$ cat config.mk
export PLATFORM = asap7
export DESIGN_NAME = mem_access_ctrl
export DESIGN_NICKNAME = d
export VERILOG_FILES = /design/src/rtl/mem_ctrl_pkg.sv /design/src/rtl/cycle_timer.sv /design/src/rtl/mem_access_ctrl.sv
export SDC_FILE = /design/constraint.sdc
export NUM_CORES = 1
export LEC_CHECK = 0
export ABC_AREA = 1
export BUFFER_PORTS_ARGS = -buffer_cell BUFx2_ASAP7_75t_R
export CAP_MARGIN = 5
export CORE_ASPECT_RATIO = 0.6
export CORE_UTILIZATION = 49
export CORNER = BC
export CTS_CLUSTER_DIAMETER = 5
export DETAILED_ROUTE_END_ITERATION = 12
export PLACE_DENSITY = 0.79
export SYNTH_ARGS = -nofsm -noshare
export SYNTH_HDL_FRONTEND = slang
export SYNTH_SLANG_ARGS = --single-unit
$ cat constraint.sdc
# times in ps, capacitances in fF
create_clock -name clk_i -period 450 [get_ports clk_i]
set_input_delay 22.5 -clock clk_i [delete_from_list [all_inputs] [get_ports clk_i]]
set_output_delay 22.5 -clock clk_i [all_outputs]
set_load 5 [all_outputs]
$ cat src/rtl/mem_ctrl_pkg.sv
// Shared types and defaults for the pipeline data-memory access controller.
package mem_ctrl_pkg;

    localparam int DATA_W_DEF  = 32;
    localparam int TIMEOUT_DEF = 255;
    localparam int TIMER_W     = 10;

    typedef enum logic [1:0] {
        ST_IDLE = 2'd0,
        ST_REQ  = 2'd1,
        ST_DONE = 2'd2,
        ST_ERR  = 2'd3
    } state_e;

    function automatic logic word_aligned(input logic [1:0] lsb);
        return (lsb == 2'b00);
    endfunction

endpackage

$ cat src/rtl/cycle_timer.sv
// Saturating wait-cycle counter; expired_o flags the enabled cycle that brings it to the limit.
module cycle_timer #(
    parameter int W = 10
) (
    input  logic         clk_i,
    input  logic         rst_i,
    input  logic         clear_i,
    input  logic         enable_i,
    input  logic [W-1:0] limit_i,
    output logic         expired_o
);

    logic [W-1:0] count_q;
    logic [W-1:0] count_d;
    logic [W:0]   count_inc;

    assign count_inc = {1'b0, count_q} + {{W{1'b0}}, 1'b1};

    always_comb begin
        count_d = count_q;
        if (clear_i) begin
            count_d = '0;
        end else if (enable_i && (count_q != {W{1'b1}})) begin
            count_d = count_inc[W-1:0];
        end
    end

    always_ff @(posedge clk_i) begin
        if (!rst_i) begin
            count_q <= '0;
        end else begin
            count_q <= count_d;
        end
    end

    // Looks one step ahead so the limit-th waiting cycle is the last one.
    assign expired_o = enable_i && (count_inc >= {1'b0, limit_i});

endmodule

$ cat src/rtl/mem_access_ctrl.sv
// MEM-stage load/store controller: issues one held memory request per access and stalls the pipeline.
module mem_access_ctrl
    import mem_ctrl_pkg::*;
#(
    parameter int DATA_W  = DATA_W_DEF,
    parameter int TIMEOUT = TIMEOUT_DEF
) (
    input  logic              clk_i,
    input  logic              rst_i,
    input  logic              MemRead_i,
    input  logic              MemWrite_i,
    input  logic [DATA_W-1:0] Addr_i,
    input  logic [DATA_W-1:0] WData_i,
    output logic              mem_req_o,
    output logic              mem_we_o,
    output logic [DATA_W-1:0] mem_addr_o,
    output logic [DATA_W-1:0] mem_wdata_o,
    input  logic              mem_ack_i,
    input  logic [DATA_W-1:0] mem_rdata_i,
    output logic              stall_o,
    output logic [DATA_W-1:0] RData_o,
    output logic              RData_valid_o,
    output logic              err_o
);

    localparam logic [TIMER_W-1:0] TIMER_LIMIT = TIMER_W'(TIMEOUT);

    state_e            state_q, state_d;
    logic [DATA_W-1:0] addr_q, addr_d;
    logic [DATA_W-1:0] wdata_q, wdata_d;
    logic [DATA_W-1:0] rdata_q, rdata_d;
    logic              is_write_q, is_write_d;
    logic              req_q, req_d;
    logic              we_q, we_d;
    logic              rvalid_q, rvalid_d;
    logic              err_q, err_d;

    logic              stall_c;
    logic              timer_clear;
    logic              timer_en;
    logic              timer_expired;
    logic              req_present;
    logic              req_ok;

    assign req_present = MemRead_i | MemWrite_i;
    assign req_ok      = (MemRead_i ^ MemWrite_i) && word_aligned(Addr_i[1:0]);

    cycle_timer #(
        .W(TIMER_W)
    ) u_timer (
        .clk_i    (clk_i),
        .rst_i    (rst_i),
        .clear_i  (timer_clear),
        .enable_i (timer_en),
        .limit_i  (TIMER_LIMIT),
        .expired_o(timer_expired)
    );

    always_comb begin
        state_d     = state_q;
        addr_d      = addr_q;
        wdata_d     = wdata_q;
        rdata_d     = rdata_q;
        is_write_d  = is_write_q;
        stall_c     = 1'b0;
        timer_clear = 1'b1;
        timer_en    = 1'b0;

        case (state_q)
            ST_IDLE: begin
                if (req_present) begin
                    stall_c = 1'b1;
                    if (req_ok) begin
                        state_d    = ST_REQ;
                        addr_d     = Addr_i;
                        wdata_d    = WData_i;
                        is_write_d = MemWrite_i;
                    end else begin
                        state_d = ST_ERR;
                    end
                end
            end
            ST_REQ: begin
                stall_c     = 1'b1;
                timer_clear = 1'b0;
                if (mem_ack_i) begin
                    state_d = ST_DONE;
                    if (!is_write_q) begin
                        rdata_d = mem_rdata_i;
                    end
                end else begin
                    timer_en = 1'b1;
                    if (timer_expired) begin
                        state_d = ST_ERR;
                    end
                end
            end
            // The pipeline advances at the end of DONE, so its inputs still show the old access.
            ST_DONE: begin
                state_d = ST_IDLE;
            end
            ST_ERR: begin
                stall_c = 1'b1;
            end
            default: begin
                state_d = ST_IDLE;
            end
        endcase

        req_d    = (state_d == ST_REQ);
        we_d     = (state_d == ST_REQ) && is_write_d;
        rvalid_d = (state_q == ST_REQ) && (state_d == ST_DONE) && !is_write_q;
        err_d    = (state_d == ST_ERR);
    end

    always_ff @(posedge clk_i) begin
        if (!rst_i) begin
            state_q    <= ST_IDLE;
            addr_q     <= '0;
            wdata_q    <= '0;
            rdata_q    <= '0;
            is_write_q <= 1'b0;
            req_q      <= 1'b0;
            we_q       <= 1'b0;
            rvalid_q   <= 1'b0;
            err_q      <= 1'b0;
        end else begin
            state_q    <= state_d;
            addr_q     <= addr_d;
            wdata_q    <= wdata_d;
            rdata_q    <= rdata_d;
            is_write_q <= is_write_d;
            req_q      <= req_d;
            we_q       <= we_d;
            rvalid_q   <= rvalid_d;
            err_q      <= err_d;
        end
    end

    assign stall_o       = rst_i & stall_c;
    assign mem_req_o     = req_q;
    assign mem_we_o      = we_q;
    assign mem_addr_o    = addr_q;
    assign mem_wdata_o   = wdata_q;
    assign RData_o       = rdata_q;
    assign RData_valid_o = rvalid_q;
    assign err_o         = err_q;

endmodule

After elaboration in Yosys (flattened, before gate mapping)
Cells that the tools add are included.
W data, S select, Z words.

word-level totals
  register bits after elaboration = 113
  bits in latches = 0
  RAM bits = 0
  memory bits (read-only) = 0
  output and inout port bits = 101
  logic and storage cells = 48
  memories = 0

operators by class
  add/subtract/negate cells = 1
  multiply operators = 0
  divide/modulo/power cells = 0
  magnitude comparators = 1
  equal/unequal tests = 7
  shifts and indexed selects = 0
  multiplexer cells = 12
  bitwise operators = 4
  reductions and logical operators = 13

operator list
  kind                     number
  $add A10 B1 Y11 const B  1
  $ge A11 B8 Y1 const B    1
  $ne A10 B10 Y1 const B   1
  $eq A2 B2 Y1 const B     4
  $mux W2                  4
  $logic_and A1 B1 Y1      6
  $mux W1                  6
  $pmux W2 S3              1
  $reduce_and A3 Y1        2
  $eq A2 B1 Y1 const B     2
  $logic_not A2 Y1         2
  $pmux W1 S2              1
  $reduce_and A2 Y1        1
  $reduce_or A2 Y1         1
  $and A1 B1 Y1            1
  $logic_not A1 Y1         1
  $not A1 Y1               1
  $or A1 B1 Y1             1
  $xor A1 B1 Y1            1

Depth between registers and ports, before layout
Gate-level depths: netlist of the first run.

  depth in word-level cells = 9
  mapped depth = 8
  gate-level depth less buffers = 8

Modules after synthesis
From an unflattened synthesis of the first run, not the netlist that was laid out.

unflattened totals
  cells, all modules = 646
  area total of the unflattened synthesis = 80.671 µm²

by module, submodules not included
  module           instances  cells each  area each (µm²)  sequential area each (µm²)
  mem_access_ctrl  1          524         66.922           30.035
  cycle_timer      1          122         13.749           2.916

Worst setup path before layout of the first run
Ideal clock, no wire load.

  path kind = register -> register
  start = reg u_timer.count_q[3]
  end = reg u_timer.count_q[0]
  library setup time = 15.1 ps
  arrival = 167.0 ps
  data required time = 434.9 ps
  path slack = 267.9 ps
  cell stages (with the launch flop) = 9
  path through = DFFHQNx1 -> NOR2x2 -> NAND2x2 -> NOR2x2 -> AND3x2 -> NOR2x2 -> BUFx6f -> AOI21x1 -> OA21x2

between the ends
  longest elaborated chain between the ends = 2

RTL lines
  what                    RTL line           RTL
  start, declared         cycle_timer.sv:13  logic [W-1:0] count_q;
  start signal, assigned  cycle_timer.sv:32  count_q <= count_d;
  $ne A10 B10 Y1          cycle_timer.sv:23  end else if (enable_i && (count_q != {W{1'b1}})) begin
  $logic_and A1 B1 Y1     cycle_timer.sv:23

No other way between the ends.
A chain may end at the register's enable or synchronous reset.

Worst setup path after layout of the first run
  start = reg state_q[0]
  end = reg addr_q[14], in the netlist mem_addr_o[14]

between the ends
  longest elaborated chain between the ends = 2

RTL lines
  what                                RTL line                RTL
  start, declared                     mem_access_ctrl.sv:28   state_e state_q, state_d;
  start signal, assigned              mem_access_ctrl.sv:128  state_q <= state_d;
  $logic_not A2 Y1                    mem_access_ctrl.sv:69   case (state_q)
  $reduce_and A3 Y1 (no source line)  -
  end signal, assigned                mem_access_ctrl.sv:129  addr_q <= addr_d;
  end, declared                       mem_access_ctrl.sv:29   logic [DATA_W-1:0] addr_q, addr_d;

No other way between the ends.

==> results of run 1 <==
==> power groups by stage <==
| stage | Sequential (mW) | Clock [mW] | Combinational (mW) |
|---|---|---|---|
| floorplan | 0.454 | 0 | 0.147 |
| global placement | 0.455 | 0 | 0.202 |
| detailed placement | 0.456 | 0 | 0.204 |
| CTS | 0.445 | 0.577 | 0.235 |
| global route | 0.447 | 0.591 | 0.252 |
| finish | 0.445 | 0.574 | 0.243 |
==> cell usage after synthesis, types with 2 or more instances <==
| cell type | number |
|---|---|
| OA211x2 | 95 |
| BUFx6f | 3 |
| NOR3x1 | 2 |
| OA21x2 | 6 |
| AOI21x1 | 9 |
| NOR2x1 | 15 |
| OAI21x1 | 4 |
| BUFx3 | 11 |
| NAND2x1 | 104 |
| DFFHQNx1 | 113 |
| NOR2x2 | 4 |
| AND3x1 | 5 |
| INVx1 | 114 |
| OR2x2 | 2 |
| AND2x2 | 10 |
| BUFx2 | 19 |
| NAND3x1 | 4 |
| AOI211x1 | 2 |
| XOR2x2 | 3 |
==> worst max-delay path: cells and delay by family, from the launching register on <==
| kind | cells | cell delay (ps) |
|---|---|---|
| simple gates | 3 | 115 |
| flops | 1 | 48 |
| buf+inv | 1 | 48 |
| compound gates | 1 | 21 |
==> worst max-delay path by stage <==
stage / from / endpoint
3_5_place_dp: state_q[0]$_SDFF_PN0_ / mem_addr_o[10]$_SDFFE_PN0P_
2_1_floorplan: u_timer.count_q[3]$_SDFFE_PN0P_ / u_timer.count_q[0]$_SDFFE_PN0P_
3_3_place_gp: state_q[0]$_SDFF_PN0_ / mem_addr_o[21]$_SDFFE_PN0P_
4_1_cts: state_q[0]$_SDFF_PN0_ / mem_addr_o[10]$_SDFFE_PN0P_
5_1_grt: state_q[0]$_SDFF_PN0_ / mem_addr_o[14]$_SDFFE_PN0P_
6_report: state_q[0]$_SDFF_PN0_ / mem_addr_o[14]$_SDFFE_PN0P_
==> metal layers <==
layer	global-route usage	wire (µm)	vias up
M1	-	-	2450
M2	0.2272	651	3097
M3	0.2203	837	423
M4	0.05106	194	118
M5	0.04473	92	0
M6	0	0	0
M7	0	0	-
==> through the flow <==
| step | area [µm²] | total power [mW] |
|---|---|---|
| final | 103.8 | 1.262 |
| after global routing | 103.8 | 1.290 |
| after CTS | 101.9 | 1.257 |
| after detailed placement | 83.43 | 0.6595 |
| after global placement | 83.43 | 0.6573 |
| after floorplan | 68.99 | 0.6008 |
==> timing repair <==
action	4_1_cts	5_1_grt
endpoints found under the hold margin	94	13
hold buffers	162	26
setup endpoints to repair	0	0
==> state kept, by name (all words and copies together) (netlist names) <==
signal / count
RData_o: 32
RData_valid_o: 1
err_o: 1
is_write_q: 1
mem_addr_o: 32
mem_req_o: 1
mem_wdata_o: 32
mem_we_o: 1
state_q: 2
u_timer.count_q: 10
==> cell families (layout without fill, tap and decap cells) <==
logic type	after synthesis	count (layout)	synth area share
and+or+nand+nor	151	151	0.2031
xor gates and xnor gates	4	4	0.009298
AOI/OAI and AO/OA	116	116	0.1965
buffers and inverters	148	541	0.1135
DFF	113	113	0.4776
==> layout make-up <==
| cell class | instances | area share |
|---|---|---|
| timing repair buffer | 394 | 0.2780 |
| clock inverter | 2 | 0.001405 |
| clock buffer | 30 | 0.06266 |
| inverter | 115 | 0.04861 |
| sequential | 113 | 0.3175 |
| tap | 66 | 0.01854 |
| multi-input combinational | 271 | 0.2733 |
==> results.yml, run 1 <==
outcome:
  status: "finished clean"
clocking:
  postCtsSetupBuffers: 0
  cts_sinks: 113
  h-tree-depth: 4
  clock_path_buffers: 2
  ctsResizeCount: 0
  insertion_delay_ps: 61
  root_buffer: "BUFx4"
  cts-buffers-inserted: 17
  cts_tree: "built"
  path_clk_slew_ps: 10
route:
  first_pass_iters: 4
  routed_wl_mm: 1.776
  via_count: 6088
  vias_per_cell: 6.143
  ant_nets: 0
  dr.first_iter.drc_count: 76
  drc_errors: 0
  wire_per_inst_um: 1.792
cells_and_area:
  final_cell_mix: "BUFx2 (392), INVx1 (114), DFFHQNx1 (113)"
  multi_input_area_um2: 28.36
  seq_area_um2: 32.95
  area_growth_syn_to_layout_pct: 50.42
  nNetsFinal: 1013
  postLayoutCoreUtil: 0.7622
  fillCellCount: 607
  drive_above_1_share: 0.5968
  final_cells: 991
  final_common_cell: "BUFx2"
  n_antenna_cell: 0
global_routing:
  grt_max_degree: 82
  grt_pass1_vias: 5944
  grt.overflow.total: 0
  grtUsageTotal: 0.1108
  grt_pass1_wl_mm: 2.775
worst_setup_path:
  path_cells: "NAND2x1 -> OR4x2 -> BUFx6f -> NAND2x1 -> OA211x2"
  cp_common_cell: "NAND2x1"
  cp-start-kind: "flip-flop"
  r2r_end: "mem_addr_o[14]$_SDFFE_PN0P_"
  arrival_ps: 328
  crit_type: "flip-flop to flip-flop"
  max_stage_delay_ps: 87
  ff2ff_setup_slack_ps: 172
  crit_slowest_cell: "OR4x2"
  reg2reg_depth: 5
  cp-end-kind: "flip-flop"
  crit_path_max_fanout: 55
  required_ps: 501
  reg2reg_from: "state_q[0]$_SDFF_PN0_"
place:
  dp_hpwl_mm: 1.125
  place_inst: 771
  io_buffers: 201
  gp_congestion: 0.5690
  dp_slack_ps: 191.2
pwr:
  power.leakage_nw: 65.15
  p_clk_frac: 0.455
  seqPwrFrac: 0.353
  p_int_uw: 951.2
  p_per_area_nw_per_um2: 12170
  p_sw_frac: 0.2465
  ir_worst_vdd_mv: 4.929
  p_switching_uw: 311.2
  p_comb_frac: 0.192
yosys:
  yosysTopAreaCellShare: 0.4776
  synth_area_leader_cell: "DFFHQNx1"
  synth_seq_cells: 113
  synth_flop_cell: "DFFHQNx1"
  syn-num-nets: 633
  avgSynthCellArea_um2: 0.1297
  async_flop_share: 0
  synth_cells: 532
  ys_types: 26
  synth_seq_area_share: 0.4776
  ys.warnings.count: 1
  synthTopCellsByArea: "DFFHQNx1 (48%), OA211x2 (16%), NAND2x1 (13%), INVx1 (7.2%), BUFx2 (2.0%)"
  syn_area_um2: 68.99
sta:
  clock_skew_ps: 4.204
  rsz0062_at_grt: "false"
  hold_ws_ps: 1.213
  period_share: 0.6172
  setup_viol: 0
  fin_ws_ps: 172.3
  setup-tns-final_ps: 0
  worst_pin_slew_ps: 246.5
  finalCriticalPeriod_ps: 277.7
  max_freq_mhz: 3601
  finalHoldViolCount: 0
  timing.slew.headroom: 0.2296
  finalMaxSlewViolations: 0
die:
  core_um2: 136.2
  std_cell_rows: 33
  die_x_um: 17.32
  die_h_um: 11.19
  ioPinCount: 202
  start_util: 0.5067
  die_area_um2: 193.8
hold_path:
  hold_depth: 3
  worstHoldPathType: "primary input to flip-flop"
  worstHoldStart: "MemWrite_i"
  hold_path_end: "is_write_q$_SDFF_PN0_"
run:
  maxCapViolCount: 0
No activity file was read; power rests on OpenSTA's default activity.
==> run 2, diff against run 1 <==
--- a/config.mk
+++ b/config.mk
@@ -5,7 +5,7 @@
 export SDC_FILE = /design/constraint.sdc
 export NUM_CORES = 1
 export LEC_CHECK = 0
-export ABC_AREA = 1
+export ABC_AREA = 0
 export BUFFER_PORTS_ARGS = -buffer_cell BUFx2_ASAP7_75t_R
 export CAP_MARGIN = 5
 export CORE_ASPECT_RATIO = 0.6
@@ -13,7 +13,7 @@
 export CORNER = BC
 export CTS_CLUSTER_DIAMETER = 5
 export DETAILED_ROUTE_END_ITERATION = 12
-export PLACE_DENSITY = 0.79
+export PLACE_DENSITY = 0.8
 export SYNTH_ARGS = -nofsm -noshare
 export SYNTH_HDL_FRONTEND = slang
 export SYNTH_SLANG_ARGS = --single-unit
==> constraint.sdc (replaced) <==
# times in ps, capacitances in fF
create_clock -name clk_i -period 280 [get_ports clk_i]
set_input_delay 14 -clock clk_i [delete_from_list [all_inputs] [get_ports clk_i]]
set_output_delay 14 -clock clk_i [all_outputs]
set_load 5 [all_outputs]
==> run 2 against run 1 <==
Register-to-register slack worse by 140 ps. Non-clock buffer count up 101. Largest power group unchanged. Global-route usage up 0.41 points. Hold slack better by 1.7 ps. Largest cell class is now non-clock buffers. Setup slack worse by 140 ps. Core utilization up 5.0 points. Routed wire length up 20%. Sequential cell count unchanged. Clock-buffer cell count down 1. Total power up 61%.
==> results.yml, run 2 <==
sta:
  worst_pin_slew_ps: 144.0
  setup-tns-final_ps: 0
  finalCriticalPeriod_ps: 248.0
  period_share: 0.8856
  timing.slew.headroom: 0.5499
  finalHoldViolCount: 0
  finalMaxSlewViolations: 0
  clock_skew_ps: 4.393
  setup_viol: 0
  max_freq_mhz: 4033
  rsz0062_at_grt: "false"
yosys:
  synth_cells: 512
  yosysTopAreaCellShare: 0.4919
  async_flop_share: 0
  synth_seq_area_share: 0.4919
  syn_area_um2: 66.98
  synth_seq_cells: 113
  synth_flop_cell: "DFFHQNx1"
  ys_top_cells_by_count: "DFFHQNx1 (113), INVx1 (112), OA211x2 (102)"
  ys_types: 25
  synthTopCellsByArea: "DFFHQNx1 (49%), OA211x2 (18%), NAND2x1 (13%), INVx1 (7.3%), BUFx3 (1.7%)"
  ys.warnings.count: 1
  yosysMostFrequentCell: "DFFHQNx1"
  synth_area_leader_cell: "DFFHQNx1"
  syn-num-nets: 613
  avgSynthCellArea_um2: 0.1308
clocking:
  cts_tree: "built"
  cts-buffers-inserted: 17
  ctsResizeCount: 0
  root_buffer: "BUFx4"
  cts_sinks: 113
  h-tree-depth: 4
  clock_path_buffers: 2
  path_clk_slew_ps: 11
  insertion_delay_ps: 61
route:
  via_count: 6751
  first_pass_iters: 4
  routed_wl_mm: 2.127
  vias_per_cell: 6.309
  drc_errors: 0
  ant_nets: 0
  dr.first_iter.drc_count: 153
  wire_per_inst_um: 1.988
die:
  die_area_um2: 189.0
  start_util: 0.4990
  std_cell_rows: 33
  die_x_um: 17.09
  ioPinCount: 202
  core_um2: 134.2
  die_h_um: 11.06
worst_setup_path:
  cp-end-kind: "flip-flop"
  cp-start-kind: "flip-flop"
  reg2reg_depth: 6
  required_ps: 331
  r2r_end: "RData_o[8]$_SDFFE_PN0P_"
  arrival_ps: 299
  worstSetupStartpoint: "state_q[1]$_SDFF_PN0_"
  endpoint: "RData_o[8]$_SDFFE_PN0P_"
  reg2reg_from: "state_q[1]$_SDFF_PN0_"
  ff2ff_setup_slack_ps: 32
  crit_path_max_fanout: 64
  crit_type: "flip-flop to flip-flop"
pwr:
  seqPwrFrac: 0.347
  ir_worst_vdd_mv: 6.887
  power.leakage_nw: 70.26
  p_sw_frac: 0.2418
  p_switching_uw: 491.5
  p_int_mw: 1.541
  power_mw: 2.033
  p_per_area_nw_per_um2: 18650
  p_comb_frac: 0.193
  p_clk_frac: 0.460
global_routing:
  grt_pass1_wl_mm: 2.787
  grt_pass1_vias: 5867
  grt.overflow.total: 0
  grtUsageTotal: 0.1149
  grt_max_degree: 65
place:
  io_buffers: 201
  gp_congestion: 0.5691
  dp_hpwl_mm: 1.107
cells_and_area:
  n_antenna_cell: 0
  nNetsFinal: 1093
  multi_input_area_um2: 26.08
  final_cell_mix: "BUFx2 (490), DFFHQNx1 (113), INVx1 (112)"
  fillCellCount: 489
  drive_above_1_share: 0.6365
  postLayoutCoreUtil: 0.8118
  area_growth_syn_to_layout_pct: 62.69
  seq_area_um2: 32.95
  final_common_cell: "BUFx2"
run:
  maxCapViolCount: 0
outcome:
  status: "finished clean"
hold_path:
  worstHoldStart: "Addr_i[1]"
  worstHoldPathType: "primary input to flip-flop"
[run 2: cell count changes after synthesis, moves of 4 or more]
cell,change
AND2x2,-8
AOI21x1,-8
NOR2x1,-8
NAND2x1,-7
OA211x2,+7
OR4x1,+7
BUFx2,-4
NAND3x1,-4
NOR2x2,-4
OR3x1,+4
[run 2: critical path, cell delays in order (launching register included)]
cell and delay (ps):
DFFHQNx1 50, INVx1 26, OR4x2 36, BUFx6f 19
NAND2x1 26, OA211x2 23, BUFx2 14
[run 2: metrics by stage]
stage	hold WS (ps)	cells	instance area (µm²)	setup WS (ps)
4_1_cts	-26.69	942	99.64	46.77
6_report	2.864	1070	109.0	32.02
5_1_grt	2.547	1070	109.0	33.07
2_1_floorplan	14.01	512	66.98	94.84
3_3_place_gp	35.07	752	81.36	58.19
3_5_place_dp	35.48	752	81.36	54.97
[run 2: per-layer routing]
metal,part of all wire,wire length [µm],track usage
M3,0.50,1059,0.2245
M7,0,0,0
M5,0.043,91,0.04126
M4,0.14,294,0.05985
M6,0,0,0
M2,0.32,682,0.2386
[run 2: how the worst min path moves through the flow]
stage / endpoint / slack (ps) / cells past startpoint
6_report: state_q[1]$_SDFF_PN0_ / 3 / 5
5_1_grt: state_q[1]$_SDFF_PN0_ / 3 / 5
4_1_cts: mem_wdata_o[25]$_SDFFE_PN0P_ / -27 / 2
3_5_place_dp: RData_valid_o$_SDFF_PN0_ / 35 / 2
3_3_place_gp: RData_valid_o$_SDFF_PN0_ / 35 / 2
2_1_floorplan: RData_valid_o$_SDFF_PN0_ / 14 / 1
[run 2: layout make-up]
cell class                      count  area share
Clock buffer                       29     0.06007
Clock inverter                      2    0.001338
Inverter                          112     0.04496
Multi-Input combinational cell    253      0.2394
Sequential cell                   113      0.3024
Tap cell                           66     0.01766
Timing Repair Buffer              495      0.3342
[run 2: cells by family after synthesis]
| logic type | after synthesis | share of synthesized area |
|---|---|---|
| xor+xnor | 1 | 0.002612 |
| simple gates | 134 | 0.1805 |
| buf+inv | 146 | 0.1191 |
| compound gates | 118 | 0.2059 |
| flops | 113 | 0.4919 |
[run 2: power by group through the flow]
stage                     combinational (mW)  clock (mW)  sequential, mW
final                                  0.392       0.935           0.705
after CTS                              0.337       0.939           0.704
after global placement                 0.281           0           0.720
after detailed placement               0.283           0           0.720
after floorplan                        0.206           0           0.716
after global routing                   0.404       0.956           0.707
[run 2: repair_timing]
item | 4_1_cts | 5_1_grt
setup buffers | 0 | 0
endpoints found under the hold margin | 100 | 46
hold buffers | 159 | 128
==> run 3, diff against run 2 <==
--- a/config.mk
+++ b/config.mk
@@ -6,14 +6,15 @@
 export NUM_CORES = 1
 export LEC_CHECK = 0
 export ABC_AREA = 0
-export BUFFER_PORTS_ARGS = -buffer_cell BUFx2_ASAP7_75t_R
+export BUFFER_PORTS_ARGS = -buffer_cell BUFx4_ASAP7_75t_R
 export CAP_MARGIN = 5
-export CORE_ASPECT_RATIO = 0.6
 export CORE_UTILIZATION = 49
 export CORNER = BC
 export CTS_CLUSTER_DIAMETER = 5
 export DETAILED_ROUTE_END_ITERATION = 12
-export PLACE_DENSITY = 0.8
+export PLACE_DENSITY = 0.79
 export SYNTH_ARGS = -nofsm -noshare
 export SYNTH_HDL_FRONTEND = slang
+export SYNTH_HIERARCHICAL = 1
+export SYNTH_MINIMUM_KEEP_SIZE = 0
 export SYNTH_SLANG_ARGS = --single-unit
==> run 3 against run 2 <==
Design area up 6.1%. Clock skew down 1.2 ps. Global-route usage up 0.20 points. Hold slack about the same. First-iteration DRC count up 23%. Sequential cell count unchanged. Highest routed layer unchanged.
==> results.yml, run 3 <==
route:
  ant_nets: 0
  drc_errors: 0
  via_count: 6638
  dr.first_iter.drc_count: 188
  routed_wl_mm: 2.008
  wire_per_inst_um: 1.841
  first_pass_iters: 4
  vias_per_cell: 6.084
pwr:
  seqPwrFrac: 0.356
  p_clk_frac: 0.439
  p_per_area_nw_per_um2: 16990
  p_comb_frac: 0.206
  p_switching_uw: 494.8
  p_int_mw: 1.470
  p_sw_frac: 0.2518
  power.leakage_nw: 76.38
  power_mw: 1.965
  ir_worst_vdd_mv: 7.031
global_routing:
  grt_max_degree: 129
  gr-usage-m4: 0.04553
  grt_pass1_vias: 6460
  grt_util_m3: 0.2488
  grt_pass1_wl_mm: 2.974
  grt.overflow.total: 0
  m2_usage: 0.2273
  busiest_layer: "M3"
  grtUsageTotal: 0.1169
hold_path:
  hold_path_end: "mem_wdata_o[28]$_SDFFE_PN0P_"
  hold_depth: 4
  worstHoldStart: "WData_i[28]"
  worstHoldPathType: "primary input to flip-flop"
clocking:
  cts_tree: "built"
  root_buffer: "BUFx4"
  cts-buffers-inserted: 17
  holdBufCountCts: 177
  cts_sinks: 113
  path_clk_slew_ps: 11
  h-tree-depth: 4
  postCtsSetupBuffers: 0
  insertion_delay_ps: 60
  clock_path_buffers: 2
  ctsResizeCount: 0
sta:
  period_share: 0.9501
  rsz0062_at_grt: "false"
  setup_viol: 0
  finalMaxSlewViolations: 0
  fin_ws_ps: 13.98
  worst_pin_slew_ps: 176.0
  finalHoldViolCount: 0
  max_freq_mhz: 3759
  finalCriticalPeriod_ps: 266.0
  timing.slew.headroom: 0.4500
  clock_skew_ps: 3.241
cells_and_area:
  final_cell_mix: "BUFx2 (210), BUFx4 (202), DFFHQNx1 (113)"
  area_growth_syn_to_layout_pct: 60.49
  n_antenna_cell: 0
  fillCellCount: 530
  drive_above_1_share: 0.5902
  final_common_cell: "BUFx2"
  nNetsFinal: 1091
place:
  dp_hpwl_mm: 1.161
  io_buffers: 201
  gp_congestion: 0.5698
  dp_slack_ps: 13.67
worst_setup_path:
  ff2ff_setup_slack_ps: 14
  r2r_end: "err_o$_SDFF_PN0_"
  max_stage_delay_ps: 41
  cp-end-kind: "flip-flop"
  cp-start-kind: "flip-flop"
  path_buf_inv: 0
  critPathTopFamily: "compound AO/OA/AOI/OAI gates"
  worstSetupStartpoint: "u_timer/count_q[2]$_SDFFE_PP0P_"
  crit_slowest_cell: "DFFHQNx1"
  cp_common_cell: "AO21x1"
  reg2reg_from: "u_timer/count_q[2]$_SDFFE_PP0P_"
  crit_path_max_fanout: 6
  required_ps: 332
  crit_type: "flip-flop to flip-flop"
  arrival_ps: 318
  reg2reg_depth: 10
  path_cells: "OR5x1 -> OR3x2 -> AO221x1 -> OA211x2 -> AO21x1 -> OAI22x1 -> OR2x2 -> OA21x2 -> AO21x1 -> AND2x2"
die:
  die_area_um2: 199.5
  std_cell_rows: 44
  core_um2: 143.7
  start_util: 0.5013
  die_x_um: 14.13
  die_h_um: 14.13
  ioPinCount: 202
yosys:
  synth_seq_cells: 113
  async_flop_share: 0
  ys_types: 34
  synthTopCellsByArea: "DFFHQNx1 (46%), OA211x2 (17%), NAND2x1 (13%), INVx1 (6.7%), BUFx2 (2.0%)"
  synth_flop_cell: "DFFHQNx1"
  yosysTopAreaCellShare: 0.4574
  syn_area_um2: 72.04
  ys.warnings.count: 33
  synth_cells: 559
  avgSynthCellArea_um2: 0.1289
  yosysMostFrequentCell: "DFFHQNx1"
  synth_area_leader_cell: "DFFHQNx1"
  synth_seq_area_share: 0.4574
  ys_top_cells_by_count: "DFFHQNx1 (113), INVx1 (111), NAND2x1 (103)"
run:
  maxCapViolCount: 0
outcome:
  status: "finished clean"
## run 3: how the worst max path moves through the flow
stage                             to  cells past startpoint
5_1_grt        state_q[1]$_SDFF_PN0_                     10
2_1_floorplan  state_q[1]$_SDFF_PN0_                     11
3_5_place_dp   state_q[1]$_SDFF_PN0_                     10
3_3_place_gp   state_q[1]$_SDFF_PN0_                     10
6_report            err_o$_SDFF_PN0_                     10
4_1_cts             err_o$_SDFF_PN0_                     10
## run 3: power by group through the flow
stage | Clock, mW | Combinational, mW | Sequential, mW
3_3_place_gp | 0 | 0.326 | 0.714
4_1_cts | 0.863 | 0.384 | 0.697
3_5_place_dp | 0 | 0.328 | 0.715
2_1_floorplan | 0 | 0.210 | 0.712
5_1_grt | 0.887 | 0.416 | 0.700
6_report | 0.862 | 0.404 | 0.699
## run 3: area by class of cell
type                    count  area, µm²  share of cell area
clock buffers              24      5.497             0.04754
clock inverters             8     0.6561            0.005675
inverters                 111      4.855             0.04199
multi-input cells         294      30.50              0.2638
flip-flops and latches    113      32.95              0.2850
well taps                  88      2.566             0.02219
tie cells                  30      1.312             0.01135
repair buffers            423      37.28              0.3224
## run 3: per-layer routing
layer | part of all wire | up-vias | wire, µm
M3 | 0.51 | 475 | 1020
M4 | 0.11 | 136 | 215
M1 | - | 2647 | -
M7 | 0 | - | 0
M5 | 0.061 | 0 | 122
M6 | 0 | 0 | 0
M2 | 0.32 | 3380 | 650
## run 3: worst register-to-register path, delay by kind of cell (launching register included)
kind	cells	stage delay, ps
and+or+nand+nor	4	105
AOI/OAI and AO/OA	6	112
DFF	1	41
## run 3: cells by family (layout without fill, tap and decap cells)
family | after synthesis | in the layout | synth area share
fa+ha+maj | 1 | 1 | 0.001821
buf+inv | 150 | 566 | 0.1184
xor+xnor | 9 | 9 | 0.02044
other cells | 2 | 30 | 0.001214
compound gates | 132 | 132 | 0.2139
simple gates | 152 | 152 | 0.1868
flops | 113 | 113 | 0.4574
## run 3: stage by stage
step | TNS (ps) | util | instances | hold WS [ps] | cell area, µm²
after global routing | 0 | 0.8046 | 1091 | 0.09125 | 115.6
after detailed placement | 0 | 0.6552 | 849 | 40.32 | 94.16
after CTS | 0 | 0.7878 | 1058 | -21.43 | 113.2
after global placement | 0 | 0.6552 | 849 | 40.61 | 94.16
final | 0 | 0.8046 | 1091 | 2.850 | 115.6
after floorplan | -4.808 | - | 587 | 19.67 | 73.26
